`config.mk`:
```
export PLATFORM = asap7
export DESIGN_NAME = regfile_access_ctrl_flat
export DESIGN_NICKNAME = d
export VERILOG_FILES = /design/src/rtl/regfile_access_ctrl_if.sv /design/src/rtl/regfile_access_ctrl.sv /design/src/flat_wrapper.sv
export SDC_FILE = /design/constraint.sdc
export NUM_CORES = 1
export LEC_CHECK = 0
export CAP_MARGIN = 25
export CORE_MARGIN = 1.5
export CORE_UTILIZATION = 41
export CORNER = TC
export CTS_BUF_LIST = BUFx8_ASAP7_75t_R
export CTS_CLUSTER_SIZE = 25
export DETAILED_ROUTE_END_ITERATION = 10
export DONT_BUFFER_PORTS = 1
export PLACE_DENSITY_LB_ADDON = 0.05
export SYNTH_ARGS = -nofsm -noshare
export SYNTH_HDL_FRONTEND = slang
export SYNTH_SLANG_ARGS = --single-unit
```
`constraint.sdc`:
```
# times in ps, capacitances in fF
create_clock -name clk -period 460 [get_ports clk]
set_input_delay 69 -clock clk [delete_from_list [all_inputs] [get_ports clk]]
set_output_delay 69 -clock clk [all_outputs]
set_load 0.5 [all_outputs]
```
`src/rtl/regfile_access_ctrl_if.sv`:
```
// Signal bundle between the register-file access controller and its neighbours:
// instruction request, ALU operand hand-off, result writeback and register-file ports.
interface regfile_access_ctrl_if #(
  parameter int DATA_W = 32,
  parameter int ADDR_W = 5
);
  logic              req_valid;
  logic              req_ready;
  logic [ADDR_W-1:0] req_rs;
  logic [ADDR_W-1:0] req_rt;
  logic [ADDR_W-1:0] req_rd;
  logic              req_wb;

  logic              ops_valid;
  logic              ops_ready;
  logic [DATA_W-1:0] operand_a;
  logic [DATA_W-1:0] operand_b;

  logic              wb_valid;
  logic              wb_ready;
  logic [DATA_W-1:0] wb_data;

  logic [ADDR_W-1:0] rf_raddr0;
  logic [ADDR_W-1:0] rf_raddr1;
  logic [DATA_W-1:0] rf_rdata0;
  logic [DATA_W-1:0] rf_rdata1;
  logic [ADDR_W-1:0] rf_waddr;
  logic              rf_wen;
  logic [DATA_W-1:0] rf_wdata;

  logic              busy;

  modport master (
    input  req_valid, req_rs, req_rt, req_rd, req_wb,
    output req_ready,
    output ops_valid, operand_a, operand_b,
    input  ops_ready,
    input  wb_valid, wb_data,
    output wb_ready,
    output rf_raddr0, rf_raddr1, rf_waddr, rf_wen, rf_wdata,
    input  rf_rdata0, rf_rdata1,
    output busy
  );

  modport slave (
    output req_valid, req_rs, req_rt, req_rd, req_wb,
    input  req_ready,
    input  ops_valid, operand_a, operand_b,
    output ops_ready,
    output wb_valid, wb_data,
    input  wb_ready,
    input  rf_raddr0, rf_raddr1, rf_waddr, rf_wen, rf_wdata,
    output rf_rdata0, rf_rdata1,
    input  busy
  );
endinterface

```
`src/rtl/regfile_access_ctrl.sv`:
```
// Register-file access sequencer: fetches two operands, hands them to the ALU,
// then optionally writes the returned result back in a single-cycle pulse.
module regfile_access_ctrl #(
  parameter int DATA_W    = 32,
  parameter int ADDR_W    = 5,
  parameter bit ZERO_PROT = 1'b1
) (
  input logic                   clk,
  input logic                   reset,
  regfile_access_ctrl_if.master bus
);

  typedef enum logic [2:0] {
    IDLE    = 3'd0,
    FETCH   = 3'd1,
    HOLD    = 3'd2,
    WAIT_WB = 3'd3,
    WRITE   = 3'd4
  } state_t;

  state_t state, state_nxt;

  logic [ADDR_W-1:0] rs_p0, rt_p0, rd_p0;
  logic              wb_p0;
  logic [DATA_W-1:0] operand_a_p1, operand_b_p1;
  logic              vld_p1;
  logic [ADDR_W-1:0] waddr_p2;
  logic [DATA_W-1:0] wdata_p2;
  logic              req_fire, wb_fire;

  function automatic logic write_allowed(input logic [ADDR_W-1:0] addr);
    return !(ZERO_PROT && (addr == '0));
  endfunction

  always_ff @(posedge clk or posedge reset) begin
    if (reset) state <= IDLE;
    else       state <= state_nxt;
  end

  always_comb begin
    state_nxt = state;
    req_fire  = 1'b0;
    wb_fire   = 1'b0;
    case (state)
      IDLE: begin
        if (bus.req_valid) begin
          req_fire  = 1'b1;
          state_nxt = FETCH;
        end
      end
      FETCH: state_nxt = HOLD;
      HOLD: begin
        if (bus.ops_ready) state_nxt = wb_p0 ? WAIT_WB : IDLE;
      end
      WAIT_WB: begin
        if (bus.wb_valid) begin
          wb_fire   = 1'b1;
          state_nxt = WRITE;
        end
      end
      WRITE:   state_nxt = IDLE;
      default: state_nxt = IDLE;
    endcase
  end

  // p0: instruction fields captured on request accept
  always_ff @(posedge clk or posedge reset) begin
    if (reset) begin
      rs_p0 <= '0;
      rt_p0 <= '0;
      rd_p0 <= '0;
      wb_p0 <= 1'b0;
    end else if (req_fire) begin
      rs_p0 <= bus.req_rs;
      rt_p0 <= bus.req_rt;
      rd_p0 <= bus.req_rd;
      wb_p0 <= bus.req_wb;
    end
  end

  // p1: operands sampled from the combinational read ports at the end of FETCH
  always_ff @(posedge clk or posedge reset) begin
    if (reset) begin
      operand_a_p1 <= '0;
      operand_b_p1 <= '0;
    end else if (state == FETCH) begin
      operand_a_p1 <= bus.rf_rdata0;
      operand_b_p1 <= bus.rf_rdata1;
    end
  end

  assign vld_p1 = (state == HOLD);

  // p2: result and destination held steady through the WRITE cycle and beyond
  always_ff @(posedge clk or posedge reset) begin
    if (reset) begin
      waddr_p2 <= '0;
      wdata_p2 <= '0;
    end else if (wb_fire) begin
      waddr_p2 <= rd_p0;
      wdata_p2 <= bus.wb_data;
    end
  end

  assign bus.req_ready = (state == IDLE);
  assign bus.ops_valid = vld_p1;
  assign bus.operand_a = operand_a_p1;
  assign bus.operand_b = operand_b_p1;
  assign bus.wb_ready  = (state == WAIT_WB);
  assign bus.busy      = (state != IDLE);

  // Read port 0 shows the destination during WRITE so a bypass/debug reader can observe it.
  assign bus.rf_raddr0 = (state == WRITE) ? rd_p0 : rs_p0;
  assign bus.rf_raddr1 = rt_p0;
  assign bus.rf_waddr  = waddr_p2;
  assign bus.rf_wdata  = wdata_p2;
  assign bus.rf_wen    = (state == WRITE) && write_allowed(waddr_p2);

endmodule
```
`src/flat_wrapper.sv`:
```
// flat-port wrapper written by rule: the top's interface ports become plain ports
module regfile_access_ctrl_flat 
#(
  parameter int DATA_W    = 32,
  parameter int ADDR_W    = 5,
  parameter bit ZERO_PROT = 1'b1
)
  (clk, reset, bus_req_valid, bus_req_rs, bus_req_rt, bus_req_rd, bus_req_wb, bus_req_ready, bus_ops_valid, bus_operand_a, bus_operand_b, bus_ops_ready, bus_wb_valid, bus_wb_data, bus_wb_ready, bus_rf_raddr0, bus_rf_raddr1, bus_rf_waddr, bus_rf_wen, bus_rf_wdata, bus_rf_rdata0, bus_rf_rdata1, bus_busy);
  regfile_access_ctrl_if #(.DATA_W(DATA_W), .ADDR_W(ADDR_W)) bus_i ();
  input logic clk;
  input logic reset;
  input wire logic [$bits(bus_i.req_valid)-1:0] bus_req_valid;
  input wire logic [$bits(bus_i.req_rs)-1:0] bus_req_rs;
  input wire logic [$bits(bus_i.req_rt)-1:0] bus_req_rt;
  input wire logic [$bits(bus_i.req_rd)-1:0] bus_req_rd;
  input wire logic [$bits(bus_i.req_wb)-1:0] bus_req_wb;
  output wire logic [$bits(bus_i.req_ready)-1:0] bus_req_ready;
  output wire logic [$bits(bus_i.ops_valid)-1:0] bus_ops_valid;
  output wire logic [$bits(bus_i.operand_a)-1:0] bus_operand_a;
  output wire logic [$bits(bus_i.operand_b)-1:0] bus_operand_b;
  input wire logic [$bits(bus_i.ops_ready)-1:0] bus_ops_ready;
  input wire logic [$bits(bus_i.wb_valid)-1:0] bus_wb_valid;
  input wire logic [$bits(bus_i.wb_data)-1:0] bus_wb_data;
  output wire logic [$bits(bus_i.wb_ready)-1:0] bus_wb_ready;
  output wire logic [$bits(bus_i.rf_raddr0)-1:0] bus_rf_raddr0;
  output wire logic [$bits(bus_i.rf_raddr1)-1:0] bus_rf_raddr1;
  output wire logic [$bits(bus_i.rf_waddr)-1:0] bus_rf_waddr;
  output wire logic [$bits(bus_i.rf_wen)-1:0] bus_rf_wen;
  output wire logic [$bits(bus_i.rf_wdata)-1:0] bus_rf_wdata;
  input wire logic [$bits(bus_i.rf_rdata0)-1:0] bus_rf_rdata0;
  input wire logic [$bits(bus_i.rf_rdata1)-1:0] bus_rf_rdata1;
  output wire logic [$bits(bus_i.busy)-1:0] bus_busy;
  assign bus_i.req_valid = bus_req_valid;
  assign bus_i.req_rs = bus_req_rs;
  assign bus_i.req_rt = bus_req_rt;
  assign bus_i.req_rd = bus_req_rd;
  assign bus_i.req_wb = bus_req_wb;
  assign bus_req_ready = bus_i.req_ready;
  assign bus_ops_valid = bus_i.ops_valid;
  assign bus_operand_a = bus_i.operand_a;
  assign bus_operand_b = bus_i.operand_b;
  assign bus_i.ops_ready = bus_ops_ready;
  assign bus_i.wb_valid = bus_wb_valid;
  assign bus_i.wb_data = bus_wb_data;
  assign bus_wb_ready = bus_i.wb_ready;
  assign bus_rf_raddr0 = bus_i.rf_raddr0;
  assign bus_rf_raddr1 = bus_i.rf_raddr1;
  assign bus_rf_waddr = bus_i.rf_waddr;
  assign bus_rf_wen = bus_i.rf_wen;
  assign bus_rf_wdata = bus_i.rf_wdata;
  assign bus_i.rf_rdata0 = bus_rf_rdata0;
  assign bus_i.rf_rdata1 = bus_rf_rdata1;
  assign bus_busy = bus_i.busy;
  regfile_access_ctrl #(.DATA_W(DATA_W), .ADDR_W(ADDR_W), .ZERO_PROT(ZERO_PROT)) u_core (.clk(clk), .reset(reset), .bus(bus_i));
endmodule
```
`asap7_excerpts/config.mk`:
```
# Some lines of asap7/config.mk
# A value set with ?= is a default, which the design's own settings replace.
export DONT_USE_CELLS          = *x1p*_ASAP7* *xp*_ASAP7*
export DONT_USE_CELLS          += SDF* ICG*
export MIN_ROUTING_LAYER       ?= M2
export MIN_CLK_ROUTING_LAYER   ?= M4
export MAX_ROUTING_LAYER       ?= M7
```
`asap7_excerpts/tech.lef`:
```
# Some lines of asap7/lef/asap7_tech_1x_201209.lef
LAYER M2
  TYPE ROUTING ;
  DIRECTION HORIZONTAL ;
  WIDTH 0.018 ;
  PITCH 0.045 0.036 ;
END M2
LAYER M3
  TYPE ROUTING ;
  DIRECTION VERTICAL ;
  PITCH 0.036 ;
  WIDTH 0.018 ;
END M3
LAYER M4
  TYPE ROUTING ;
  DIRECTION HORIZONTAL ;
  PITCH 0.048 ;
  WIDTH 0.024 ;
END M4
LAYER M5
  TYPE ROUTING ;
  DIRECTION VERTICAL ;
  PITCH 0.048 ;
  WIDTH 0.024 ;
END M5
LAYER M6
  TYPE ROUTING ;
  DIRECTION HORIZONTAL ;
  PITCH 0.064 ;
  WIDTH 0.032 ;
END M6
LAYER M7
  TYPE ROUTING ;
  DIRECTION VERTICAL ;
  PITCH 0.064 ;
  WIDTH 0.032 ;
  TYPE ROUTING ;
  DIRECTION VERTICAL ;
END M7
# Some lines of asap7/lef/asap7sc7p5t_28_R_1x_220121a.lef
SITE asap7sc7p5t
  CLASS CORE ;
  SIZE 0.054 BY 0.270 ;
END asap7sc7p5t
```
`asap7_excerpts/setRC.tcl`:
```
# Some lines of asap7/setRC.tcl
# kohm/um and fF/um, for estimates until the routed wires are extracted.
set_layer_rc -layer M2 -resistance 4.62311E-02 -capacitance 1.84542E-01
set_layer_rc -layer M3 -resistance 3.63251E-02 -capacitance 1.53955E-01
set_layer_rc -layer M4 -resistance 2.03083E-02 -capacitance 1.89434E-01
set_layer_rc -layer M5 -resistance 1.93005E-02 -capacitance 1.71593E-01
set_layer_rc -layer M6 -resistance 1.18619E-02 -capacitance 1.76146E-01
set_layer_rc -layer M7 -resistance 1.25311E-02 -capacitance 1.47030E-01
set_wire_rc -signal -resistance 3.23151E-02 -capacitance 1.73323E-01
set_wire_rc -clock -resistance 5.13971E-02 -capacitance 1.44549E-01
```
`asap7_excerpts/cells.lib`:
```
/* An excerpt, not the whole library; the values are those that the flow read. Cells: for some kinds
   of gate, the type with the most instances after synthesis of run 1. It also covers part of the
   worst setup path after layout of run 1. Delay tables are given for some arcs of that path, cut to
   the rows and columns near its slews and loads. Further tables are examples, with their first few
   index points only. All files have the units and conditions of the first. Other cells, attributes
   and tables are omitted. */
/* asap7/lib/NLDM/asap7sc7p5t_INVBUF_RVT_TT_nldm_220122.lib.gz */
library (asap7sc7p5t_INVBUF_RVT_TT_nldm_211120) {
  delay_model : table_lookup;
  capacitive_load_unit (1,ff);
  leakage_power_unit : "1pW";
  time_unit : "1ps";
  voltage_unit : "1V";
  input_threshold_pct_fall : 50;
  input_threshold_pct_rise : 50;
  nom_temperature : 25;
  nom_voltage : 0.7;
  output_threshold_pct_fall : 50;
  output_threshold_pct_rise : 50;
  slew_lower_threshold_pct_fall : 10;
  slew_lower_threshold_pct_rise : 10;
  slew_upper_threshold_pct_fall : 90;
  slew_upper_threshold_pct_rise : 90;
  operating_conditions (PVT_0P7V_25C) {
    process : 1;
    temperature : 25;
    voltage : 0.7;
  }
  cell (INVx1_ASAP7_75t_R) {
    area : 0.04374;
    leakage_power () {
      value : 51.1588;
    }
    pin (Y) {
      direction : output;
      function : "!A";
    }
    pin (A) {
      direction : input;
      capacitance : 0.619928;
      rise_capacitance : 0.619928;
      fall_capacitance : 0.619647;
    }
  }
}
/* asap7/lib/NLDM/asap7sc7p5t_OA_RVT_TT_nldm_211120.lib.gz */
library (asap7sc7p5t_OA_RVT_TT_nldm_211120) {
  lu_table_template (delay_template_7x7_x1) {
    variable_1 : input_net_transition;
    variable_2 : total_output_net_capacitance;
  }
  cell (OA21x2_ASAP7_75t_R) {
    area : 0.10206;
    leakage_power () {
      value : 177.822;
    }
    pin (Y) {
      direction : output;
      function : "(A1 * B) + (A2 * B)";
      timing () {
        related_pin : "A2";
        timing_sense : positive_unate;
        timing_type : combinational;
        cell_fall (delay_template_7x7_x1) {
          index_1 ("20, 40, 80");
          index_2 ("1.44, 2.88");
          values ( \
            "28.2634, 31.7266", \
            "34.282, 37.7652", \
            "42.9291, 46.6267" \
          );
        }
      }
    }
    pin (A1) {
      direction : input;
      capacitance : 0.554684;
      rise_capacitance : 0.547145;
      fall_capacitance : 0.554684;
    }
    pin (A2) {
      direction : input;
      capacitance : 0.584891;
      rise_capacitance : 0.583924;
      fall_capacitance : 0.584891;
    }
    pin (B) {
      direction : input;
      capacitance : 0.572654;
      rise_capacitance : 0.572654;
      fall_capacitance : 0.565111;
    }
  }
}
/* asap7/lib/NLDM/asap7sc7p5t_SEQ_RVT_TT_nldm_220123.lib */
library (asap7sc7p5t_SEQ_RVT_TT_nldm_220123) {
  lu_table_template (delay_template_7x7) {
    variable_1 : input_net_transition;
    variable_2 : total_output_net_capacitance;
  }
  power_lut_template (passive_power_template_7x1) {
    variable_1 : input_transition_time;
  }
  cell (DFFASRHQNx1_ASAP7_75t_R) {
    area : 0.37908;
    leakage_power () {
      value : 288.555;
    }
    pin (QN) {
      direction : output;
      function : "IQN";
      timing () {
        related_pin : "CLK";
        timing_sense : non_unate;
        timing_type : rising_edge;
        cell_fall (delay_template_7x7) {
          index_1 ("10, 20");
          index_2 ("11.52, 23.04, 46.08");
          values ( \
            "103.994, 142.767, 217.848", \
            "107.359, 146.133, 221.215" \
          );
        }
      }
    }
    pin (CLK) {
      direction : input;
      capacitance : 0.462899;
      rise_capacitance : 0.462899;
      fall_capacitance : 0.461096;
      internal_power () {
        when : "(!D * !RESETN * !SETN * !QN)";
        rise_power (passive_power_template_7x1) {
          index_1 ("5, 10");
          values ( \
            "0.267014, 0.264108" \
          );
        }
      }
    }
    pin (D) {
      direction : input;
      capacitance : 0.561679;
      rise_capacitance : 0.561679;
      fall_capacitance : 0.558755;
    }
    pin (RESETN) {
      direction : input;
      capacitance : 0.73979;
      rise_capacitance : 0.73979;
      fall_capacitance : 0.737324;
    }
    pin (SETN) {
      direction : input;
      capacitance : 1.07945;
      rise_capacitance : 1.07724;
      fall_capacitance : 1.07945;
    }
    ff (IQN,IQNN) {
      clear : "!SETN";
      clocked_on : "CLK";
      next_state : "!D";
      preset : "!RESETN";
    }
  }
}
/* asap7/lib/NLDM/asap7sc7p5t_SIMPLE_RVT_TT_nldm_211120.lib.gz */
library (asap7sc7p5t_SIMPLE_RVT_TT_nldm_211120) {
  lu_table_template (delay_template_7x7_x1) {
    variable_1 : input_net_transition;
    variable_2 : total_output_net_capacitance;
  }
  cell (NAND2x2_ASAP7_75t_R) {
    area : 0.1458;
    pin (Y) {
      direction : output;
      function : "(!A) + (!B)";
      timing () {
        related_pin : "A";
        timing_sense : negative_unate;
        timing_type : combinational;
        cell_rise (delay_template_7x7_x1) {
          index_1 ("40, 80, 160");
          index_2 ("2.88, 5.76, 11.52");
          values ( \
            "25.2834, 32.0861, 43.7188", \
            "34.6813, 43.8463, 58.3173", \
            "47.9293, 60.3941, 80.5302" \
          );
        }
      }
    }
    pin (A) {
      direction : input;
      capacitance : 1.92205;
      rise_capacitance : 1.92205;
      fall_capacitance : 1.84754;
    }
    pin (B) {
      direction : input;
      capacitance : 2.03952;
      rise_capacitance : 2.03814;
      fall_capacitance : 2.03952;
    }
  }
  cell (NOR2x1_ASAP7_75t_R) {
    area : 0.08748;
    pin (Y) {
      direction : output;
      function : "(!A * !B)";
      timing () {
        related_pin : "B";
        timing_sense : negative_unate;
        timing_type : combinational;
        cell_fall (delay_template_7x7_x1) {
          index_1 ("40, 80");
          index_2 ("2.88, 5.76");
          values ( \
            "26.2043, 36.3938", \
            "35.1044, 48.7026" \
          );
        }
      }
    }
    pin (A) {
      direction : input;
      capacitance : 1.00136;
      rise_capacitance : 0.963743;
      fall_capacitance : 1.00136;
    }
    pin (B) {
      direction : input;
      capacitance : 1.01718;
      rise_capacitance : 1.01718;
      fall_capacitance : 1.01471;
    }
  }
}
```
---- Cells and area after synthesis of run 1, for the excerpt's cell types ----
cells by type
  cell type                      count  total area (sq um)
  OA21x2                         122    12.451
  INVx1                          121    5.293
  DFFASRHQNx1                    120    45.490
  NAND2x2                        3      0.437
  NOR2x1                         2      0.175
  types not in the excerpt (20)  186    17.686
  total                          554    81.531

---- Slew, load and delay along the final worst setup path of run 1 ----
Loads are pin plus wire capacitance. Wire resistance can move a delay away from a plain table lookup.
start of the path
  kind .................................... reg2out
  clock arrival at the launching flip-flop .. 60.6 ps
arcs
  cell type    pins     edge in and out  input wire delay (ps)  input transition (ps)  fanout  load capacitance (fF)  arc delay (ps)  arrival at the output (ps)
  DFFASRHQNx1  CLK->QN  rise->fall       0.0                    14.1                   23      18.34                  126.8           187.5
  NAND2x2      A->Y     fall->rise       2.9                    145.4                  7       5.37                   55.5            245.8
  NOR2x1       B->Y     rise->fall       0.8                    60.8                   5       3.70                   34.1            280.7
  OA21x2       A2->Y    fall->fall       0.3                    56.7                   1       1.07                   36.9            317.9
end of the path
  arrival ................................. 318.0 ps
  required time ........................... 391.0 ps
  path slack .............................. 73.0 ps

==> results of run 1 <==
==> power by group through the flow <==
stage                     Sequential [mW]  Combinational [mW]  Clock (mW)
after floorplan                     0.603               0.564           0
after global placement              0.617               0.591           0
after detailed placement            0.617               0.596           0
after CTS                           0.610               0.600       0.255
after global routing                0.616               0.630       0.265
final                               0.609               0.592       0.251
==> logic make-up (layout without fill, tap and decap cells) <==
| logic type | count (synthesis) | in the layout |
|---|---|---|
| other cells | 1 | 120 |
| flops | 120 | 120 |
| buf+inv | 170 | 164 |
| simple gates | 136 | 136 |
| compound gates | 127 | 127 |
==> cell type report <==
class / count / area, um2 / area share, %
sequential: 120 / 45.5 / 50.5
multi-input combinational: 263 / 26.3 / 29.2
inverter: 124 / 5.51 / 6.11
tie: 120 / 5.25 / 5.82
clock buffer: 17 / 2.97 / 3.30
tap: 102 / 2.97 / 3.30
clock inverter: 15 / 0.875 / 0.970
timing repair buffer: 8 / 0.758 / 0.841
==> per-stage QoR <==
stage                     utilization, %  power [mW]
after CTS                           46.6        1.47
after global routing                46.6        1.51
after detailed placement            44.6        1.21
after floorplan                        -        1.17
after global placement              44.6        1.21
final                               46.6        1.45
==> placed cells by master (no fill, tap or decap), types with 2 or more instances in the layout <==
master       instances
BUFx3                7
INVx3                5
DFFASRHQNx1        120
INVx2                8
OR5x1               37
AND3x1               3
OA21x2             122
OR2x2               17
BUFx8               17
NAND2x2              3
OR3x1               70
TIEHIx1            120
AO21x1               2
NOR2x1               2
INVx1              125
==> registers in the layout, summed over array words and instances, names as in the netlist <==
register,flops
u_core.bus.operand_b,32
u_core.rs_p0,5
u_core.bus.rf_wdata,32
u_core.bus.operand_a,32
u_core.wb_p0,1
u_core.bus.rf_waddr,5
u_core.state,3
u_core.rd_p0,5
u_core.bus.rf_raddr1,5
==> layer usage <==
metal / GRT usage [%] / vias to the layer above / wire length (um)
M7: 0 / - / 0
M6: 0 / 0 / 0
M5: 4.69 / 0 / 184
M4: 6.00 / 155 / 293
M3: 14.3 / 448 / 880
M2: 16.2 / 3030 / 689
M1: - / 1903 / -
==> worst min-delay path by stage <==
stage                        startpoint                        to  slack (ps)  cells past startpoint
2_1_floorplan   u_core.bus.operand_a[0]   u_core.bus.operand_a[0]          71                      2
3_3_place_gp   u_core.bus.operand_b[30]  u_core.bus.operand_b[30]          74                      2
3_5_place_dp    u_core.bus.operand_b[4]   u_core.bus.operand_b[4]          74                      2
4_1_cts                   bus_req_rs[2]           u_core.rs_p0[2]          11                      1
5_1_grt                   bus_req_rs[2]           u_core.rs_p0[2]           8                      1
6_report                  bus_req_rs[2]           u_core.rs_p0[2]          12                      1
==> out/metrics.csv, run 1 <==
metric,value,unit
final-layout fill cell count,1053,
I/O Buffers,0,
Final GP Congestion,0.558,
synthesized instance count,554,
die height,17.1,um
io pins,233,
crit-path cells,NAND2x2 > NOR2x1 > OA21x2,
post-route setup TNS,0,ps
setup slack at placement,127,ps
max-slew violation count,0,
Max-cap violations,0,
die area,292,um2
DR vias/cell,7.20,
fmax,2580,MHz
DRC,0,
Worst-path clk slew,16,ps
design area,90.1,um2
largest family of logic cells by synthesized area,simple AND/OR/NAND/NOR gates,
"Cell Count, Final, Fillers Out",769,
grt total ovfl,0,
fin crit share,84.1,%
Commonest cells post-synth,"OA21x2, INVx1, DFFASRHQNx1, OR3x1, OR5x1",
Hold WS,12.3,ps
# hold bufs at CTS,0,
Ys Warns,1,
P_leak,55.2,nW
largest net degree at the start of global routing,90,
DRT Pass-1 Iters,3,
Syn Area/Cell,0.147,um2
PwrDens,16100,mW/mm2
Hold WC Path Type,in -> reg,
Comb pwr share,40.8,%
Max-slew headroom,15.2,%
Synth Cell Area,81.5,um2
Yosys top cell by area,DFFASRHQNx1,
R2R setup slack,118,ps
DR iter-0 viols,168,
switching power total,0.488,mW
cell count after placement,737,
Peak supply drop,4190,uV
Worst Path Required,391,ps
DRT antenna net count,0,
fraction of layout cells with a size suffix above 1,27.6,%
Crit-path slowest cell,DFFASRHQNx1,
Main synth FF type,DFFASRHQNx1,
Synth top area share,55.8,%
area grow syn2layout,10.6,%
CP Max Fanout,23,
Row Count,51,
sequential share of power,41.9,%
top-count cell post-synth,OA21x2,
Worst R2R Path Depth,4,
crit-path leading delay family,flip-flops,
status,"finished, final reports clean",
Routed WL per cell,2.66,um
post-route worst setup slack,73.0,ps
clock skew,3.39,ps
Critical Path AT,318,ps
sequential area share after synthesis,55.8,%
CP Launch Type,flip-flop,
via count,5536,
Diodes inserted,0,
compound-gate portion of the synthesized area,16.1,%
Crit path buffers/inverters,0,
fin crit period,387,ps
origin of the critical flop-to-flop path,u_core.state[1],
first-pass GRT wire length,3030,um
internal power,0.964,mW
maximum clock path buffer count,2,
CTS root buffer,BUFx8,
core area,193,um2
GRT Util Overall,8.24,%
nets@finish,771,
Slew @ Worst Pin,271,ps
crit-path max cell delay,127,ps
H-tree levels,4,
post-synthesis register bit count,120,
Setup-failing EPs final,0,
Worst-Skew Late Latency,61,ps
setup repair bufs after CTS,0,
Synth area leaders,"DFFASRHQNx1, OA21x2, OR3x1",
vias in the first global route,4910,
Resize count post-CTS,0,
clock sink count,120,
simple-gate area share of the yosys netlist,16.2,%
Clk pwr share,17.3,%
crit path from,u_core.state[1],
Worst path depth,3,
reg2reg end,u_core.bus.operand_a[23],
kind of critical path,reg -> out,
DP Wirelength,1450,um
Die Wd,17.1,um
final hold vios,0,
WL final,2050,um
RSZ-0062 raised after global routing,no,
placed cell areas,86.3,um2
Worst setup EP type,primary output,
switching share of power,33.6,%
TritonCTS buffer count,17,
CTS tree,done,
XOR/XNOR Fraction of Synth Area,0,%
crit path to,bus_rf_raddr0[0],
Starting Density,42.2,%
asr flop ratio synth,100,%
library cells used by synthesis,25,
post-synthesis adder-cell area fraction,0,%
Power figures use the tool's default switching activity.
==> run 2: changes to the inputs <==
--- a/config.mk
+++ b/config.mk
@@ -5,6 +5,7 @@
 export SDC_FILE = /design/constraint.sdc
 export NUM_CORES = 1
 export LEC_CHECK = 0
+export ABC_AREA = 1
 export CAP_MARGIN = 25
 export CORE_MARGIN = 1.5
 export CORE_UTILIZATION = 41
==> constraint.sdc (replaced) <==
# times in ps, capacitances in fF
create_clock -name clk -period 380 [get_ports clk]
set_input_delay 57 -clock clk [delete_from_list [all_inputs] [get_ports clk]]
set_output_delay 57 -clock clk [all_outputs]
set_load 0.5 [all_outputs]
==> run 2 against run 1 <==
  * Combinational power decreased by 1%
  * Cell area increased by 7.2%
  * Area after synthesis decreased by 2.9%
  * Wire length decreased by 13%
  * Via count decreased by 5.4%
  * Critical path depth increased by 1
  * Core utilization increased by 4.0 points
==> out/metrics.csv, run 2 <==
metric,value,unit,change
M2 WL,642,um,-6.8%
CTS root buffer,BUFx8,,
P_leak,58.2,nW,+5.5%
RSZ-0062 raised after global routing,no,,
Peak supply drop,4520,uV,+7.9%
H-tree levels,4,,unchanged
asr flop ratio synth,100,%,unchanged
Setup-failing EPs final,0,,unchanged
Main synth FF type,DFFASRHQNx1,,
WL M3,800,um,-9.1%
die area,286,um2,-2.4%
CP Max Fanout,11,,-52%
Hold WC Path Type,in -> reg,,
setup repair bufs after CTS,0,,unchanged
Syn Area/Cell,0.149,um2,+0.95%
Routed WL per cell,2.06,um,-23%
Resize count post-CTS,0,,unchanged
R2R setup slack,87,ps,-31 ps
vias in the first global route,5221,,+6.3%
final hold vios,0,,unchanged
WL final,1780,um,-13%
Worst-path clk slew,16,ps,about the same
max-slew violation count,0,,unchanged
Crit-path slowest cell,DFFASRHQNx1,,
Synth Cell Area,79.2,um2,-2.9%
hold depth,2,,+1
clock skew,3.22,ps,-0.178 ps
Max-cap violations,0,,unchanged
Starting Density,41.4,%,-0.74 points
die height,16.9,um,-1.2%
Synth area leaders,"DFFASRHQNx1, AO21x1, NOR2x1",,
PwrDens,17400,mW/mm2,+8.1%
crit-path cells,INVx3 > OR3x1 > NOR2x1 > AO21x1,,
DR iter-0 viols,115,,-32%
synthesized instance count,533,,-3.8%
DR vias/cell,6.06,,-16%
kind of critical path,reg -> out,,
most frequent cells in the layout,"DFFASRHQNx1, TIEHIx1, INVx1, BUFx2, AO21x1",,
TritonCTS buffer count,17,,unchanged
post-synthesis register bit count,120,,unchanged
post-synthesis adder-cell area fraction,0,%,unchanged
Commonest cells post-synth,"DFFASRHQNx1, INVx1, AO21x1, NOR2x1",,
Diodes inserted,0,,unchanged
area grow syn2layout,22.1,%,
Worst-Skew Late Latency,61,ps,about the same
nets@finish,867,,+12%
Yosys top cell by area,DFFASRHQNx1,,
post-route worst setup slack,29.3,ps,-43.6 ps
XOR/XNOR Fraction of Synth Area,0,%,unchanged
crit-path max cell delay,91,ps,-36 ps
grt total ovfl,0,,unchanged
DRT antenna net count,0,,unchanged
Hold WS,9.03,ps,-3.31 ps
Worst R2R Path Depth,5,,+1
fraction of layout cells with a size suffix above 1,19.5,%,-8.1 points
I/O Buffers,0,,unchanged
reg2reg end,u_core.bus.operand_b[3],,
io pins,233,,unchanged
largest family of logic cells by synthesized area,simple AND/OR/NAND/NOR gates,,
Crit path buffers/inverters,1,,+1
Worst Path Required,323,ps,-68 ps
post-route setup TNS,0,ps,unchanged
Synth top area share,57.4,%,+1.7 points
first-pass GRT wire length,2730,um,-9.8%
routed wl M4,196,um,-33%
library cells used by synthesis,22,,-12%
hold_sp,bus_req_rd[1],,
Worst path depth,4,,+1
WHS Endpoint,u_core.rd_p0[1],,
status,"finished, final reports clean",,
fin crit period,351,ps,
via count,5239,,-5.4%
fmax,2850,MHz,
crit-path leading delay family,flip-flops,,
Die Wd,16.9,um,-1.2%
clock sink count,120,,unchanged
largest net degree at the start of global routing,86,,-4.4%
fin crit share,92.3,%,
GRT Util Overall,7.62,%,-0.63 points
compound-gate portion of the synthesized area,15.5,%,-0.54 points
# hold bufs at CTS,97,,+97
Slew @ Worst Pin,184,ps,-87.0 ps
Ys Warns,1,,unchanged
origin of the critical flop-to-flop path,u_core.state[1],,
sequential area share after synthesis,57.4,%,+1.7 points
DRT Pass-1 Iters,4,,+1
simple-gate area share of the yosys netlist,16.0,%,-0.18 points
Max-slew headroom,42.5,%,+27 points
core area,191,um2,-1.2%
Worst setup EP type,primary output,,
Critical Path AT,294,ps,-24 ps
Final GP Congestion,0.570,,+2.1%
CTS tree,done,,
DRC,0,,unchanged
top-count cell post-synth,DFFASRHQNx1,,
setup slack at placement,98.0,ps,-28.5 ps
CP Launch Type,flip-flop,,
DP Wirelength,1340,um,-7.2%
maximum clock path buffer count,2,,unchanged
Row Count,51,,unchanged
==> run 2: cell types whose count changed in the layout (fill, tap and decap cells not counted), moves of 17 or more <==
cell     delta
OA21x2    -121
OR2x2      -17
OR3x1      -69
BUFx2      +97
AO21x1     +84
NOR2x1     +71
NAND2x1    +36
OR5x1      -37
OAI21x1    +36
==> run 2: layer usage <==
metal	up-vias	global-route usage (%)	part of all wire [%]
M7	-	0	0
M6	0	0	0
M5	0	3.73	8.0
M4	139	4.30	11
M3	358	14.1	45
M2	2818	15.7	36
M1	1924	-	-
==> run 2: worst max-delay path by stage <==
stage | startpoint | endpoint | slack, ps
4_1_cts | u_core.state[1] | bus_rf_raddr0[3] | 28
3_5_place_dp | u_core.state[1] | bus_rf_raddr0[3] | 98
5_1_grt | u_core.state[1] | bus_rf_raddr0[3] | 14
3_3_place_gp | u_core.state[1] | bus_rf_raddr0[1] | 103
2_1_floorplan | reset | u_core.bus.operand_a[0] | 1
6_report | u_core.state[1] | bus_rf_raddr0[3] | 29
==> run 2: through the flow <==
stage               total power, mW  instances  util, %  area, um2
finish                         1.68        865     50.6       96.7
global route                   1.75        865     50.6       96.7
CTS                            1.70        865     50.6       96.7
detailed placement             1.35        736     44.6       85.3
global placement               1.34        736     44.6       85.3
floorplan                      1.30        652        -       84.4
==> run 2: layout make-up <==
| class | instances | area, um2 |
|---|---|---|
| fill | 1005 | 94.4 |
| sequential | 120 | 45.5 |
| multi-input combinational | 264 | 25.0 |
| timing repair buffer | 107 | 8.35 |
| inverter | 120 | 5.32 |
| tie | 120 | 5.25 |
| clock buffer | 19 | 3.32 |
| tap | 102 | 2.97 |
| clock inverter | 13 | 0.962 |
==> run 2: logic make-up (layout without fill, tap and decap cells) <==
family / Yosys count / in the layout
AND/OR/NAND/NOR: 137 / 137
AO/OA/AOI/OAI: 127 / 127
other: 1 / 120
buffers and inverters: 148 / 259
flip-flops: 120 / 120
==> run 2: power by group <==
part / leakage (nW) / internal (mW) / switching, mW
Combinational: 32.3 / 0.258 / 0.328
Sequential: 20.4 / 0.628 / 0.136
Clock: 5.56 / 0.181 / 0.151
==> run 3: changes to the inputs <==
--- a/config.mk
+++ b/config.mk
@@ -6,11 +6,9 @@
 export NUM_CORES = 1
 export LEC_CHECK = 0
 export ABC_AREA = 1
-export CAP_MARGIN = 25
 export CORE_MARGIN = 1.5
 export CORE_UTILIZATION = 41
 export CORNER = TC
-export CTS_BUF_LIST = BUFx8_ASAP7_75t_R
 export CTS_CLUSTER_SIZE = 25
 export DETAILED_ROUTE_END_ITERATION = 10
 export DONT_BUFFER_PORTS = 1
==> run 3 against run 2 <==
  * Clock skew is 1.2 ps higher
  * Worst setup slack worse by 2.2 ps
  * Non-clock buffer count is 131 higher
  * Cell area is 11% higher
  * Combinational power is 28% higher
  * Power is 15% higher
  * Fmax is 0.62% lower
  * Via count is 11% higher
  * Clock power is 25% higher
  * Critical path depth stayed put
  * Critical path type unchanged
  * Critical endpoint unchanged
==> out/metrics.csv, run 3 (synthesized netlist as in run 2, its figures left out) <==
metric,value,unit,change
status,"finished, final reports clean",,
fin crit share,92.9,%,+0.57 points
Max-slew headroom,41.3,%,-1.1 points
post-route setup TNS,0,ps,unchanged
final hold vios,0,,unchanged
maximum clock path buffer count,2,,unchanged
Worst path depth,4,,unchanged
Hold WS,7.55,ps,-1.47 ps
Starting Density,41.4,%,unchanged
Crit path buffers/inverters,1,,unchanged
first-pass GRT wire length,2800,um,+2.7%
CP Max Fanout,11,,unchanged
Peak supply drop,5280,uV,+17%
max-slew violation count,0,,unchanged
I/O Buffers,0,,unchanged
clock sink count,120,,unchanged
Max-cap violations,0,,unchanged
core area,191,um2,unchanged
final-layout fill cell count,1030,,+2.5%
CTS tree,done,,
Diodes inserted,0,,unchanged
most frequent cells in the layout,"BUFx2, DFFASRHQNx1, TIEHIx1, INVx1, AO21x1",,
clock skew,4.45,ps,+1.24 ps
H-tree levels,4,,unchanged
CTS root buffer,BUFx4,,
Die Wd,16.9,um,unchanged
Worst-path clk slew,15,ps,about the same
Critical Path AT,296,ps,+2 ps
DR iter-0 viols,96,,-17%
Row Count,51,,unchanged
Setup-failing EPs final,0,,unchanged
"most common cell after layout, fill and taps aside",BUFx2,,
largest net degree at the start of global routing,86,,unchanged
kind of critical path,reg -> out,,
Worst-Skew Late Latency,82,ps,+20 ps
Crit-path slowest cell,DFFASRHQNx1,,
TritonCTS buffer count,17,,unchanged
WL final,1860,um,+4.4%
Routed WL per cell,1.87,um,-9.4%
cell count after placement,736,,unchanged
die height,16.9,um,unchanged
Worst Path Required,323,ps,about the same
GRT Util Overall,7.82,%,+0.21 points
fraction of layout cells with a size suffix above 1,31.5,%,+12 points
io pins,233,,unchanged
grt total ovfl,0,,unchanged
fin crit period,353,ps,+2.18 ps
setup repair bufs after CTS,0,,unchanged
area grow syn2layout,35.4,%,
Worst setup EP type,primary output,,
PwrDens,18000,mW/mm2,+3.4%
vias in the first global route,5511,,+5.6%
crit-path leading delay family,flip-flops,,
Final GP Congestion,0.570,,unchanged
Worst R2R Path Depth,6,,+1
crit-path cells,INVx3 > OR3x2 > NOR2x1 > AO21x1,,
M2 WL,656,um,+2.2%
die area,286,um2,unchanged
CP Launch Type,flip-flop,,
P_leak,72.3,nW,+24%
via count,5808,,+11%
DR vias/cell,5.83,,-3.7%
hold depth,2,,unchanged
RSZ-0062 raised after global routing,no,,
fmax,2830,MHz,-0.62%
Hold WC Path Type,in -> reg,,
DRT Pass-1 Iters,3,,-1
nets@finish,998,,+15%
crit-path max cell delay,89,ps,-2 ps
DP Wirelength,1340,um,unchanged
WL M3,870,um,+8.8%
"Cell Count, Final, Fillers Out",996,,+15%
DRT antenna net count,0,,unchanged
Slew @ Worst Pin,188,ps,+3.57 ps
routed wl M4,199,um,+1.5%
DRC,0,,unchanged
top sig layer,M5,,
[run 3: report_power, final]
part / switching, mW / internal [mW] / total (mW)
clock network: 0.158 / 0.257 / 0.415
registers: 0.137 / 0.629 / 0.766
logic: 0.369 / 0.381 / 0.750
total: 0.664 / 1.27 / 1.93
[run 3: worst paths after layout]
check / slack, ps / startpoint / endpoint
max in group asynchronous: 239 / reset / u_core.bus.operand_a[2]
hold / removal: 8 / bus_req_valid / u_core.rs_p0[1]
setup reg to reg: 74 / u_core.state[1] / u_core.bus.operand_b[2]
hold reg to reg: 56 / u_core.bus.rf_wdata[15] / u_core.bus.rf_wdata[15]
min in group asynchronous: 8 / reset / u_core.bus.rf_raddr1[4]
setup / recovery: 27 / u_core.state[1] / bus_rf_raddr0[3]
[run 3: per-stage QoR]
| step | setup WS (ps) | instance area, um2 | util, % | total power, mW |
|---|---|---|---|---|
| 6_report | 27.1 | 107 | 56.1 | 1.93 |
| 5_1_grt | 12.6 | 107 | 56.1 | 2.01 |
| 4_1_cts | 7.30 | 102 | 53.3 | 1.88 |
| 3_5_place_dp | 98.0 | 85.3 | 44.6 | 1.35 |
| 3_3_place_gp | 103 | 85.3 | 44.6 | 1.34 |
| 2_1_floorplan | 1.11 | 84.4 | - | 1.30 |
[run 3: worst register-to-register path, delay by kind of cell, from the launching register on]
kind | cells | stage delay, ps
buf+inv | 3 | 91
compound gates | 1 | 21
simple gates | 2 | 85
flops | 1 | 90
[run 3: final cells by class]
cell class                 count  area, um2  share of cell area (%)
inverter                     120       5.32                    4.96
sequential                   120       45.5                    42.4
tie                          120       5.25                    4.89
clock inverter                 8      0.685                   0.639
timing repair buffer         238       17.9                    16.7
multi-input combinational    264       25.0                    23.3
tap                          102       2.97                    2.77
clock buffer                  24       4.61                    4.30
[run 3: repair_timing]
item | in CTS | in global routing
resized for setup | 0 | 1
hold buffers | 154 | 74
setup endpoints to repair | 0 | 5
endpoints found under the hold margin | 170 | 68
[run 3: per-layer routing]
layer	GRT usage [%]	vias up
M6	0	0
M5	4.13	0
M4	4.02	147
M7	0	-
M2	15.8	3099
M3	14.8	376
M1	-	2186
